`config.mk`:
```
export PLATFORM = ihp-sg13g2
export DESIGN_NAME = sub_seq_clk
export DESIGN_NICKNAME = d
export VERILOG_FILES = /design/src/rtl/sub_seq_clk.sv
export SDC_FILE = /design/constraint.sdc
export NUM_CORES = 1
export LEC_CHECK = 0
export BUFFER_PORTS_ARGS = -buffer_cell sg13g2_buf_2
export CELL_PAD_IN_SITES_DETAIL_PLACEMENT = 2
export CELL_PAD_IN_SITES_GLOBAL_PLACEMENT = 2
export CORE_MARGIN = 25
export CORE_UTILIZATION = 37
export DETAILED_ROUTE_END_ITERATION = 8
export PLACE_DENSITY = 0.87
export SLEW_MARGIN = 25
export SYNTH_ARGS = -nofsm -noshare
export SYNTH_HDL_FRONTEND = slang
export SYNTH_SLANG_ARGS = --single-unit
```
`constraint.sdc`:
```
create_clock -name clk -period 1.68 [get_ports clk]
set_clock_uncertainty 0.15 [all_clocks]
set_input_delay 0.168 -clock clk [delete_from_list [all_inputs] [get_ports clk]]
set_output_delay 0.168 -clock clk [all_outputs]
set_load 0.02 [all_outputs]
```
`src/rtl/sub_seq_clk.sv`:
```
// Multi-cycle subtractor: d = a - b - bi, CHUNK bits per cycle with a registered
// inter-chunk borrow and a start/busy/done handshake.
module sub_seq_clk #(
  parameter int unsigned WIDTH = 32,
  parameter int unsigned CHUNK = 8
) (
  input  logic             clk,
  input  logic             rst_n,
  input  logic             start,
  input  logic [WIDTH-1:0] a,
  input  logic [WIDTH-1:0] b,
  input  logic             bi,
  output logic             busy,
  output logic             done,
  output logic [WIDTH-1:0] d,
  output logic             bo,
  output logic             ov
);

  localparam int unsigned N  = WIDTH / CHUNK;
  localparam int unsigned IW = (N > 1) ? $clog2(N) : 1;
  localparam logic [IW-1:0] LAST = IW'(N - 1);

  typedef enum logic [1:0] {S_IDLE, S_CALC, S_DONE} state_t;

  state_t           state_q;
  logic [WIDTH-1:0] a_q;
  logic [WIDTH-1:0] b_q;
  logic             borrow_q;
  logic [IW-1:0]    idx_q;
  logic [WIDTH-1:0] diff_q;
  logic [WIDTH-1:0] d_q;
  logic             bo_q;
  logic             ov_q;
  logic             busy_q;
  logic             done_q;

  int unsigned      base_c;
  logic [CHUNK-1:0] a_ch_c;
  logic [CHUNK-1:0] b_ch_c;
  logic [CHUNK:0]   sum_c;
  logic             ov_c;
  logic [WIDTH-1:0] diff_nxt_c;

  // One chunk of a + ~b + ~borrow; overflow term is only used on the top chunk
  always_comb begin
    base_c     = 32'(idx_q) * CHUNK;
    a_ch_c     = a_q[base_c +: CHUNK];
    b_ch_c     = b_q[base_c +: CHUNK];
    sum_c      = {1'b0, a_ch_c} + {1'b0, ~b_ch_c} + {{CHUNK{1'b0}}, ~borrow_q};
    ov_c       = (a_ch_c[CHUNK-1] ^ b_ch_c[CHUNK-1]) & (a_ch_c[CHUNK-1] ^ sum_c[CHUNK-1]);
    diff_nxt_c = diff_q;
    diff_nxt_c[base_c +: CHUNK] = sum_c[CHUNK-1:0];
  end

  always_ff @(posedge clk or negedge rst_n) begin
    if (!rst_n) begin
      state_q  <= S_IDLE;
      a_q      <= '0;
      b_q      <= '0;
      borrow_q <= 1'b0;
      idx_q    <= '0;
      diff_q   <= '0;
      d_q      <= '0;
      bo_q     <= 1'b0;
      ov_q     <= 1'b0;
      busy_q   <= 1'b0;
      done_q   <= 1'b0;
    end else begin
      done_q <= 1'b0;
      if (state_q == S_CALC) begin
        diff_q   <= diff_nxt_c;
        borrow_q <= ~sum_c[CHUNK];
        if (idx_q == LAST) begin
          state_q <= S_DONE;
          busy_q  <= 1'b0;
          done_q  <= 1'b1;
          d_q     <= diff_nxt_c;
          bo_q    <= ~sum_c[CHUNK];
          ov_q    <= ov_c;
        end else begin
          idx_q <= idx_q + IW'(1);
        end
      end else if (start) begin
        // IDLE or DONE: accept a new operation (back-to-back from DONE)
        state_q  <= S_CALC;
        busy_q   <= 1'b1;
        a_q      <= a;
        b_q      <= b;
        borrow_q <= bi;
        idx_q    <= '0;
        diff_q   <= '0;
      end else begin
        state_q <= S_IDLE;
        busy_q  <= 1'b0;
      end
    end
  end

  assign busy = busy_q;
  assign done = done_q;
  assign d    = d_q;
  assign bo   = bo_q;
  assign ov   = ov_q;

endmodule
```
==> results of run 1 <==
## kinds of logic (layout without fill, tap and decap cells)
family	Yosys count	in the layout	share of synthesized area
mux	108	108	0.2204
buf+inv	38	360	0.03561
flops	128	128	0.6063
simple gates	79	79	0.06790
xor+xnor	12	12	0.01684
compound gates	56	56	0.05298
## area by class of cell
| class | instances | share of cell area |
|---|---|---|
| sequential | 128 | 0.4240 |
| multi-input combinational | 255 | 0.2520 |
| timing repair buffer | 302 | 0.2189 |
| clock buffer | 49 | 0.1017 |
| inverter | 9 | 0.003433 |
## worst max-delay path, stage by stage, from the launching register on
cell	delay [ns]
dfrbpq_2	0.22
buf_16	0.10
mux4_1	0.24
nand2b_2	0.07
a221oi_1	0.19
buf_2	0.15
o21ai_1	0.10
buf_4	0.12
buf_8	0.08
o21ai_1	0.09
buf_2	0.13
buf_1	0.09
a21o_1	0.12
o21ai_1	0.06
## cell usage in the layout, fill, tap and decap left out, types with 2 or more instances in the layout
master / n
a221oi_1: 2
inv_1: 8
nor2_1: 8
a21oi_1: 7
mux2_1: 92
dfrbpq_2: 2
nand2b_2: 2
a21o_1: 7
buf_16: 17
dlygate4sd3_1: 66
nand2_1: 13
xnor2_1: 7
nand4_1: 3
nor2b_1: 4
nor2b_2: 5
or2_1: 2
dfrbpq_1: 126
buf_1: 94
buf_2: 126
o21ai_1: 37
buf_8: 41
nand2b_1: 9
a22oi_1: 2
mux4_1: 16
buf_4: 7
nand3_1: 24
xor2_1: 5
and2_1: 5
## sequential cells by signal, summed over array words and instances (netlist names)
register  count
b_q          32
idx_q         2
diff_q       24
done          1
a_q          32
state_q       2
d            32
borrow_q      1
ov            1
bo            1
## metrics by stage
stage / instances / util
floorplan: 421 / -
global placement: 596 / 0.4368
detailed placement: 596 / 0.4368
CTS: 728 / 0.5420
global route: 743 / 0.5465
finish: 743 / 0.5465
## what timing repair did
item	in CTS	in global routing
endpoints found under the hold margin	67	0
gates resized for setup	16	12
endpoints found under the setup margin	26	29
pin swaps	15	19
hold buffers	66	0
setup buffers	17	18
## worst paths after layout
check	end	slack [ns]	depth (start not counted)
max	borrow_q	-0.36	13
min	a_q[19]	0.07	2
max reg2reg	borrow_q	-0.36	13
min reg2reg	diff_q[20]	0.14	2
max in group asynchronous	a_q[30]	0.86	3
min in group clk	diff_q[20]	0.14	2
## per-layer routing
metal   vias to the layer above  routed length [um]
Metal1                     2275                   -
Metal2                     2488               18730
Metal3                      134               13800
Metal4                        5                1272
Metal5                        -                  37
==> metrics.md, run 1 <==
| Metric | Value |
|---|---|
| Final Worst Setup Slack | `-0.3588 ns` |
| Pin count of the biggest net entering global routing | `17` |
| CTS Buf Count | `49` |
| Yosys top cell by area | `dfrbpq_1` |
| Share of cells above drive strength 1 | `0.2732` |
| Die area | `roughly 47000 um2` |
| RSZ-0062 raised after global routing | `true` |
| Element type at the critical path end | `flop` |
| Core area | `between 20000 and 30000 um2` |
| Most Used Layer, Global Route | `Metal2` |
| Routed WL | `33.83 mm` |
| Port Buffers | `103` |
| Hold Worst Slack | `0.07401 ns` |
| Initial antenna violation count | `0` |
| Max-Cap Viols | `0` |
| Synth warn | `1` |
| CTS tree | `built` |
| Metal3 Usage GRT | `0.1349` |
| Remaining global-route overflow | `0` |
| DR iter-0 viols | `~340` |
| Worst-Skew Late Latency | `0.37 ns` |
| Critical path startpoint category | `flop` |
| Synth Net Count | `489` |
| Max-fanout violation count | `1` |
| Total global-route track usage | `0.09375` |
| Io pins | `around 100` |
| Seq. cell area | `6274 um2` |
| Overall die height | `roughly 220 um` |
| H-tree depth | `5` |
| Failing checks | `fanout limit, setup timing` |
| Top post-synthesis cells by area | `dfrbpq_1 61%, mux2_1 16%, mux4_1 5.9%` |
| Max Fclk | `between 0.4 and 0.5 GHz` |
| GR Util Metal4 | `0.004956` |
| Share of the synthesized area in the top cell type | `0.6063` |
| Antenna violation net count after detailed routing | `0` |
| Initial Util | `0.3820` |
| Tcrit/Tclk final | `1.214` |
| Most common cell in the netlist | `dfrbpq_1` |
| GPL Wtd Cong | `0.5477` |
| Clock buffer depth | `3` |
| Root Buffer | `buf_8` |
| Design Area, Final | `roughly 15000 um2` |
| Mapped cell area | `roughly 10000 um2` |
| Commonest cells post-synth | `128 x dfrbpq_1, 92 x mux2_1, 37 x o21ai_1` |
| Area Overhead vs Synth | `43.07%` |
| Final count of negative-setup-slack endpoints | `27` |
| Post-route DRC | `0` |
| Top FF cell, synth | `dfrbpq_1` |
| Least-Margin Pin Slew | `0.2878 ns` |
| RR Startpoint | `idx_q[0]` |
| Vias post-DR | `4902` |
| Post-DR wirelength/cell | `45.53 um` |
| # Taps | `0` |
| Dpl hpwl | `18.51 mm` |
| Crit Path Class | `flop to flop` |
| Worst Path Arrival | `2.13 ns` |
| Die width | `217.2 um` |
| FF+latch count, synth | `128` |
| 1st-pass router iterations | `4` |
| Fillers | `1475` |
| Diodes inserted | `0` |
| Clock transition at path regs | `roughly 0.03 ns` |
| Area of the multi-input gates | `approximately 3700 um2` |
| Cells after Synth | `421` |
| Grt Metal2 use | `0.2479` |
| Worst Hold Class | `input pin to async pin` |
| Status | `finished with violations` |
| Register area share after synthesis | `0.6063` |
| CP Data Required Time | `1.77 ns` |
| Row cnt | `between 40 and 50` |
| Fin crit period | `2.039 ns` |
| Critical path peak fanout | `8` |
| Setup_tns | `-6.402 ns` |
| First-pass GRT wire length | `47.98 mm` |
| Nets | `approximately 800` |
| Clock sink count | `128` |
| Pre-CTS setup slack | `-0.2219 ns` |
| Final Hold Viols | `0` |
| Crit path from | `idx_q[0]` |
| Rel. slew slack | `0.8852` |
| Synth unique cells | `29` |
| Number of global-route vias before repair | `about 5300` |
| Placement-stage cell area | `11820 um2` |
| Via-to-Cell Ratio | `~6.6` |
| Fin. max-slew vios | `0` |
| Synthesized area per cell | `24.57 um2` |
Power of run 1 is not shown: default switching activity piles up to over one toggle a cycle in this logic, so the estimate is an artifact.
==> run 2: changes to the inputs <==
--- a/config.mk
+++ b/config.mk
@@ -6,12 +6,14 @@
 export NUM_CORES = 1
 export LEC_CHECK = 0
 export BUFFER_PORTS_ARGS = -buffer_cell sg13g2_buf_2
+export CAP_MARGIN = 10
 export CELL_PAD_IN_SITES_DETAIL_PLACEMENT = 2
 export CELL_PAD_IN_SITES_GLOBAL_PLACEMENT = 2
 export CORE_MARGIN = 25
 export CORE_UTILIZATION = 37
 export DETAILED_ROUTE_END_ITERATION = 8
 export PLACE_DENSITY = 0.87
+export SKIP_CTS_REPAIR_TIMING = 1
 export SLEW_MARGIN = 25
 export SYNTH_ARGS = -nofsm -noshare
 export SYNTH_HDL_FRONTEND = slang
==> run 2 against run 1 <==
Effect of this change:
- the run still ends with fanout limit, setup timing unresolved
- non-clock buffer count shrank 15
- critical path depth shrank 4
- first-iteration DRC count shrank 26%
- flip-flop and latch count is the same
- wire length shrank 6.9%
- utilization shrank 0.55 points
- sequential share of layout area grew 0.42 points
==> metrics.md, run 2 (same netlist as run 1, synthesis figures left out) <==
| Metric | Value |
|---|---|
| Status | `finished with violations` |
| Failing checks | `fanout limit, setup timing` |
| Row cnt | `43 (unchanged)` |
| Max-fanout violation count | `1 (unchanged)` |
| Final count of negative-setup-slack endpoints | `28 (+3.7%)` |
| WP buf/inv | `2 (-4)` |
| Fin. max-slew vios | `0 (unchanged)` |
| DR iter-0 viols | `249 (-26%)` |
| Max-Cap Viols | `0 (unchanged)` |
| Grt Metal2 use | `0.1946 (-0.05332)` |
| Share of cells above drive strength 1 | `0.2637 (-0.009480)` |
| CP Data Required Time | `1.77 ns (about the same)` |
| 1st-pass router iterations | `4 (unchanged)` |
| Fin crit period | `2.061 ns (+0.02191 ns)` |
| Remaining global-route overflow | `0 (unchanged)` |
| # Taps | `0 (unchanged)` |
| Routed WL | `31.50 mm (-6.9%)` |
| Crit path largest cell delay | `0.28 ns (+0.04 ns)` |
| CP delay by family, top | `simple AND/OR/NAND/NOR gates` |
| Diodes inserted | `0 (unchanged)` |
| Worst-Skew Late Latency | `0.37 ns (about the same)` |
| Reg2reg end | `ov` |
| Port Buffers | `103 (unchanged)` |
| Worst Path Arrival | `2.15 ns (+0.02 ns)` |
| Crit Path Class | `flop to flop` |
| CTS Buf Count | `49 (unchanged)` |
| Dpl hpwl | `18.51 mm (unchanged)` |
| Vias post-DR | `4735 (-3.4%)` |
| Least-Margin Pin Slew | `0.2969 ns (+0.009093 ns)` |
| Most Used Layer, Global Route | `Metal2` |
| First-pass GRT wire length | `39.58 mm (-18%)` |
| Commonest non-fill, non-tap cell in the layout | `dfrbpq_1` |
| Total global-route track usage | `0.07595 (-0.01780)` |
| RR Startpoint | `idx_q[0]` |
| Number of global-route vias before repair | `4718 (-10%)` |
| H-tree depth | `5 (unchanged)` |
| Initial Util | `0.3820 (unchanged)` |
| Flop2flop setup slack | `-0.38 ns (-0.02 ns)` |
| Element type at the critical path end | `flop` |
| Setup_tns | `-5.963 ns (+0.4396 ns)` |
| Most frequent CP cell | `o21ai_1` |
| Clock sink count | `128 (unchanged)` |
| Overall die height | `217.2 um (unchanged)` |
| Io pins | `104 (unchanged)` |
| Post-DR wirelength/cell | `43.27 um (-5.0%)` |
| Final Worst Setup Slack | `-0.3807 ns (-0.02191 ns)` |
| Root Buffer | `buf_8` |
| Final Hold Viols | `0 (unchanged)` |
| Metal3 Usage GRT | `0.1173 (-0.01756)` |
| Nets | `798 (-1.8%)` |
| GR Util Metal4 | `0 (-0.004956)` |
| Via-to-Cell Ratio | `6.504 (-1.4%)` |
| Max Fclk | `0.4853 GHz (-1.1%)` |
| Initial antenna violation count | `0 (unchanged)` |
| Tcrit/Tclk final | `1.227 (+0.01304)` |
| Die width | `217.2 um (unchanged)` |
| Core area | `27070 um2 (unchanged)` |
| Rel. slew slack | `0.8816 (-0.003626)` |
| CTS tree | `built` |
| Slowest-stage cell, CP | `mux4_1` |
| Antenna violation net count after detailed routing | `0 (unchanged)` |
| Critical path startpoint category | `flop` |
| Reg2Reg Depth | `9 (-4)` |
| Area Overhead vs Synth | `41.63%` |
| RSZ-0062 raised after global routing | `true` |
| Post-route DRC | `0 (unchanged)` |
| Worst Hold Class | `input pin to async pin` |
| Critical path peak fanout | `8 (unchanged)` |
| Clock transition at path regs | `0.03 ns (about the same)` |
| GPL Wtd Cong | `0.5477 (unchanged)` |
| Clock buffer depth | `3 (unchanged)` |
| Final core occ | `0.5411 (-0.005495)` |
| Pin count of the biggest net entering global routing | `17 (unchanged)` |
| CP Cell Sequence | `buf_1 -> buf_8 -> mux4_1 -> nor2b_2 -> nor2_1 -> nand4_1 -> o21ai_1 -> mux2_1 -> o21ai_1` |
| Die area | `47170 um2 (unchanged)` |
| Most frequent cells in the layout | `127 x dfrbpq_1, 121 x buf_2, 92 x mux2_1, 86 x buf_1, 66 x dlygate4sd3_1` |
[run 2: through the flow]
step / area, um2 / instances / worst slack (ns) / hold slack (ns)
after floorplan: 10340 / 421 / 0.0005083 / 0.1150
after global placement: 11820 / 596 / -0.09882 / 0.1242
after detailed placement: 11820 / 596 / -0.2219 / 0.1362
after CTS: 13330 / 645 / -0.3617 / -0.1843
after global routing: 14650 / 728 / -0.4474 / 0.09060
final: 14650 / 728 / -0.3807 / 0.1199
[run 2: layer usage]
metal / share of wire / wire [um]
Metal5: 0.0020 / 62
Metal3: 0.42 / 13270
Metal4: 0.034 / 1064
Metal2: 0.54 / 17100
[run 2: worst max path at each step]
stage	slack [ns]	to	depth (start not counted)	start
2_1_floorplan	0.0005	diff_q[13]	9	idx_q[0]
3_3_place_gp	-0.1	diff_q[23]	9	idx_q[0]
3_5_place_dp	-0.22	diff_q[21]	7	idx_q[0]
4_1_cts	-0.36	diff_q[22]	9	idx_q[0]
5_1_grt	-0.45	ov	9	idx_q[0]
6_report	-0.38	ov	9	idx_q[0]
[run 2: cell type report]
class                   instances  area, um2
repair buffers                287       3106
fillers                      1483      12430
multi-input cells             255       3714
inverters                       9      50.80
flip-flops and latches        128       6272
clock buffers                  49       1504
[run 2: worst reg2reg max path, delay by kind of cell, from the launching register on]
kind,cells,stage delay (ns)
buffers and inverters,2,0.22
AND/OR/NAND/NOR,3,0.54
multiplexers,2,0.49
flip-flops,1,0.23
AO/OA/AOI/OAI,2,0.31
Power of run 2 is left out for the same reason.
==> run 3: changes to the inputs <==
--- a/config.mk
+++ b/config.mk
@@ -10,9 +10,10 @@
 export CELL_PAD_IN_SITES_DETAIL_PLACEMENT = 2
 export CELL_PAD_IN_SITES_GLOBAL_PLACEMENT = 2
 export CORE_MARGIN = 25
-export CORE_UTILIZATION = 37
+export CORE_UTILIZATION = 44
 export DETAILED_ROUTE_END_ITERATION = 8
-export PLACE_DENSITY = 0.87
+export PLACE_DENSITY = 0.95
+export SETUP_SLACK_MARGIN = 0.05
 export SKIP_CTS_REPAIR_TIMING = 1
 export SLEW_MARGIN = 25
 export SYNTH_ARGS = -nofsm -noshare
==> constraint.sdc (replaced) <==
create_clock -name clk -period 2.4 [get_ports clk]
set_clock_uncertainty 0.15 [all_clocks]
set_input_delay 0.24 -clock clk [delete_from_list [all_inputs] [get_ports clk]]
set_output_delay 0.24 -clock clk [all_outputs]
set_load 0.02 [all_outputs]
==> run 3 against run 2 <==
Effect of this change:
- the flow finishes with violations (fanout limit)
- wire length fell by 5.2%
- flip-flop and latch count did not move
- die area fell by 12%
- non-clock buffer count fell by 62
- count of clock-buffer cells in the layout did not move
- utilization rose by 6.5 points
- final cell count fell by 8.5%
==> metrics.md, run 3 (same netlist as run 1, synthesis figures left out) <==
| Metric | Value |
|---|---|
| Initial Util | `0.4481 (+0.06610)` |
| Seq. cell area | `6271 um2 (about the same)` |
| Die width | `203.3 um (-6.4%)` |
| Clock buffer depth | `3 (unchanged)` |
| Max Fclk | `0.4436 GHz (-8.6%)` |
| Least-Margin Pin Slew | `0.3468 ns (+0.04989 ns)` |
| CP Cell Sequence | `buf_1 -> buf_1 -> mux4_1 -> nor2b_2 -> nor2_1 -> nand4_1 -> o21ai_1 -> mux2_1 -> o21ai_1` |
| Remaining global-route overflow | `0 (unchanged)` |
| Routed WL | `29.87 mm (-5.2%)` |
| Area Overhead vs Synth | `35.25%` |
| Post-route DRC | `0 (unchanged)` |
| Critical path peak fanout | `8 (unchanged)` |
| Vias post-DR | `4489 (-5.2%)` |
| First-pass GRT wire length | `37.76 mm (-4.6%)` |
| Number of global-route vias before repair | `4575 (-3.0%)` |
| Setup_tns | `0 ns (+5.963 ns)` |
| Final count of negative-setup-slack endpoints | `0 (-100%)` |
| 1st-pass router iterations | `4 (unchanged)` |
| Diodes inserted | `0 (unchanged)` |
| Nets | `736 (-7.8%)` |
| # Taps | `0 (unchanged)` |
| Area of the multi-input gates | `3703 um2 (-0.29%)` |
| Fin. max-slew vios | `0 (unchanged)` |
| Initial antenna violation count | `0 (unchanged)` |
| Failing checks | `fanout limit` |
| DR iter-0 viols | `268 (+7.6%)` |
| Fillers | `1187 (-20%)` |
| Row cnt | `40 (-7.0%)` |
| Fin crit period | `2.255 ns (+0.1938 ns)` |
| CTS tree | `built` |
| Most frequent cells in the layout | `128 x dfrbpq_1, 109 x buf_2, 92 x mux2_1, 67 x dlygate4sd3_1, 46 x buf_1` |
| Max-fanout violation count | `1 (unchanged)` |
| Antenna violation net count after detailed routing | `0 (unchanged)` |
| Crit path largest cell delay | `0.33 ns (+0.05 ns)` |
| Pin count of the biggest net entering global routing | `17 (unchanged)` |
| H-tree depth | `5 (unchanged)` |
| Share of cells above drive strength 1 | `0.2462 (-0.01749)` |
| Root Buffer | `buf_8` |
| CTS Buf Count | `49 (unchanged)` |
| Die area | `41340 um2 (-12%)` |
| Post-DR wirelength/cell | `44.85 um (+3.7%)` |
| Via-to-Cell Ratio | `6.740 (+3.6%)` |
| Port Buffers | `103 (unchanged)` |
| CP Data Required Time | `2.48 ns (+0.71 ns)` |
| Io pins | `104 (unchanged)` |
| Overall die height | `203.3 um (-6.4%)` |
| Tcrit/Tclk final | `0.9394 (-0.2872)` |
| Worst-Skew Late Latency | `0.37 ns (about the same)` |
| CP delay by family, top | `buffers and inverters` |
| Dpl hpwl | `17.79 mm (-3.9%)` |
| Worst Hold Class | `flop to flop` |
| Commonest non-fill, non-tap cell in the layout | `dfrbpq_1` |
| Slowest-stage cell, CP | `dfrbpq_1` |
| GPL Wtd Cong | `0.5437 (-0.73%)` |
| Element type at the critical path end | `flop` |
| RSZ-0062 raised after global routing | `false` |
| Total global-route track usage | `0.08251 (+0.006568)` |
| Clock transition at path regs | `0.03 ns (about the same)` |
| WP buf/inv | `2 (unchanged)` |
| Critical path startpoint category | `flop` |
| Max-Cap Viols | `0 (unchanged)` |
| Worst Path Arrival | `2.34 ns (+0.19 ns)` |
| Core area | `23080 um2 (-15%)` |
| Status | `finished with violations` |
| Final Hold Viols | `0 (unchanged)` |
| Clock sink count | `128 (unchanged)` |
| Crit Path Class | `flop to flop` |
| Rel. slew slack | `0.8617 (-0.01990)` |
## run 3: per-layer routing
metal | up-vias | global-route usage | wire, um
Metal1 | 2124 | - | -
Metal2 | 2282 | 0.2115 | 16880
Metal3 | 81 | 0.1269 | 12270
Metal4 | 2 | 0.0008461 | 696
Metal5 | - | 0 | 23
## run 3: final cells by class
cell class,count,area share
multi-input cells,255,0.2648
flip-flops and latches,128,0.4483
repair buffers,225,0.1759
clock buffers,49,0.1075
inverters,9,0.003502
## run 3: worst paths after layout
check                      endpoint      from  slack, ns  cells after the start
setup / recovery                 ov  idx_q[1]       0.15                      9
max in group asynchronous     d[24]     rst_n       0.97                      5
min in group asynchronous    b_q[0]     rst_n       0.38                      2
hold / removal                d[29]     d[29]       0.15                      2
hold reg to reg               d[29]     d[29]       0.15                      2
setup reg to reg                 ov  idx_q[1]       0.15                      9
## run 3: per-stage QoR
step | area (um2) | util | hold slack [ns] | instances | setup WS (ns)
2_1_floorplan | 10340 | - | 0.1164 | 421 | 0.7146
3_3_place_gp | 11340 | 0.4912 | 0.1236 | 545 | 0.3577
3_5_place_dp | 11340 | 0.4912 | 0.1314 | 545 | 0.1854
4_1_cts | 12840 | 0.5564 | -0.1056 | 594 | 0.1033
5_1_grt | 13990 | 0.6061 | 0.1575 | 666 | 0.01722
6_report | 13990 | 0.6061 | 0.1502 | 666 | 0.1455
## run 3: worst reg2reg max path: cells and delay by family, from the launching register on
family                 cells  stage delay (ns)
AOI/OAI and AO/OA          2             0.27
muxes                      2             0.45
and+or+nand+nor            3             0.44
DFF                        1             0.33
buffers and inverters      2             0.48
Power of run 3 is left out for the same reason.
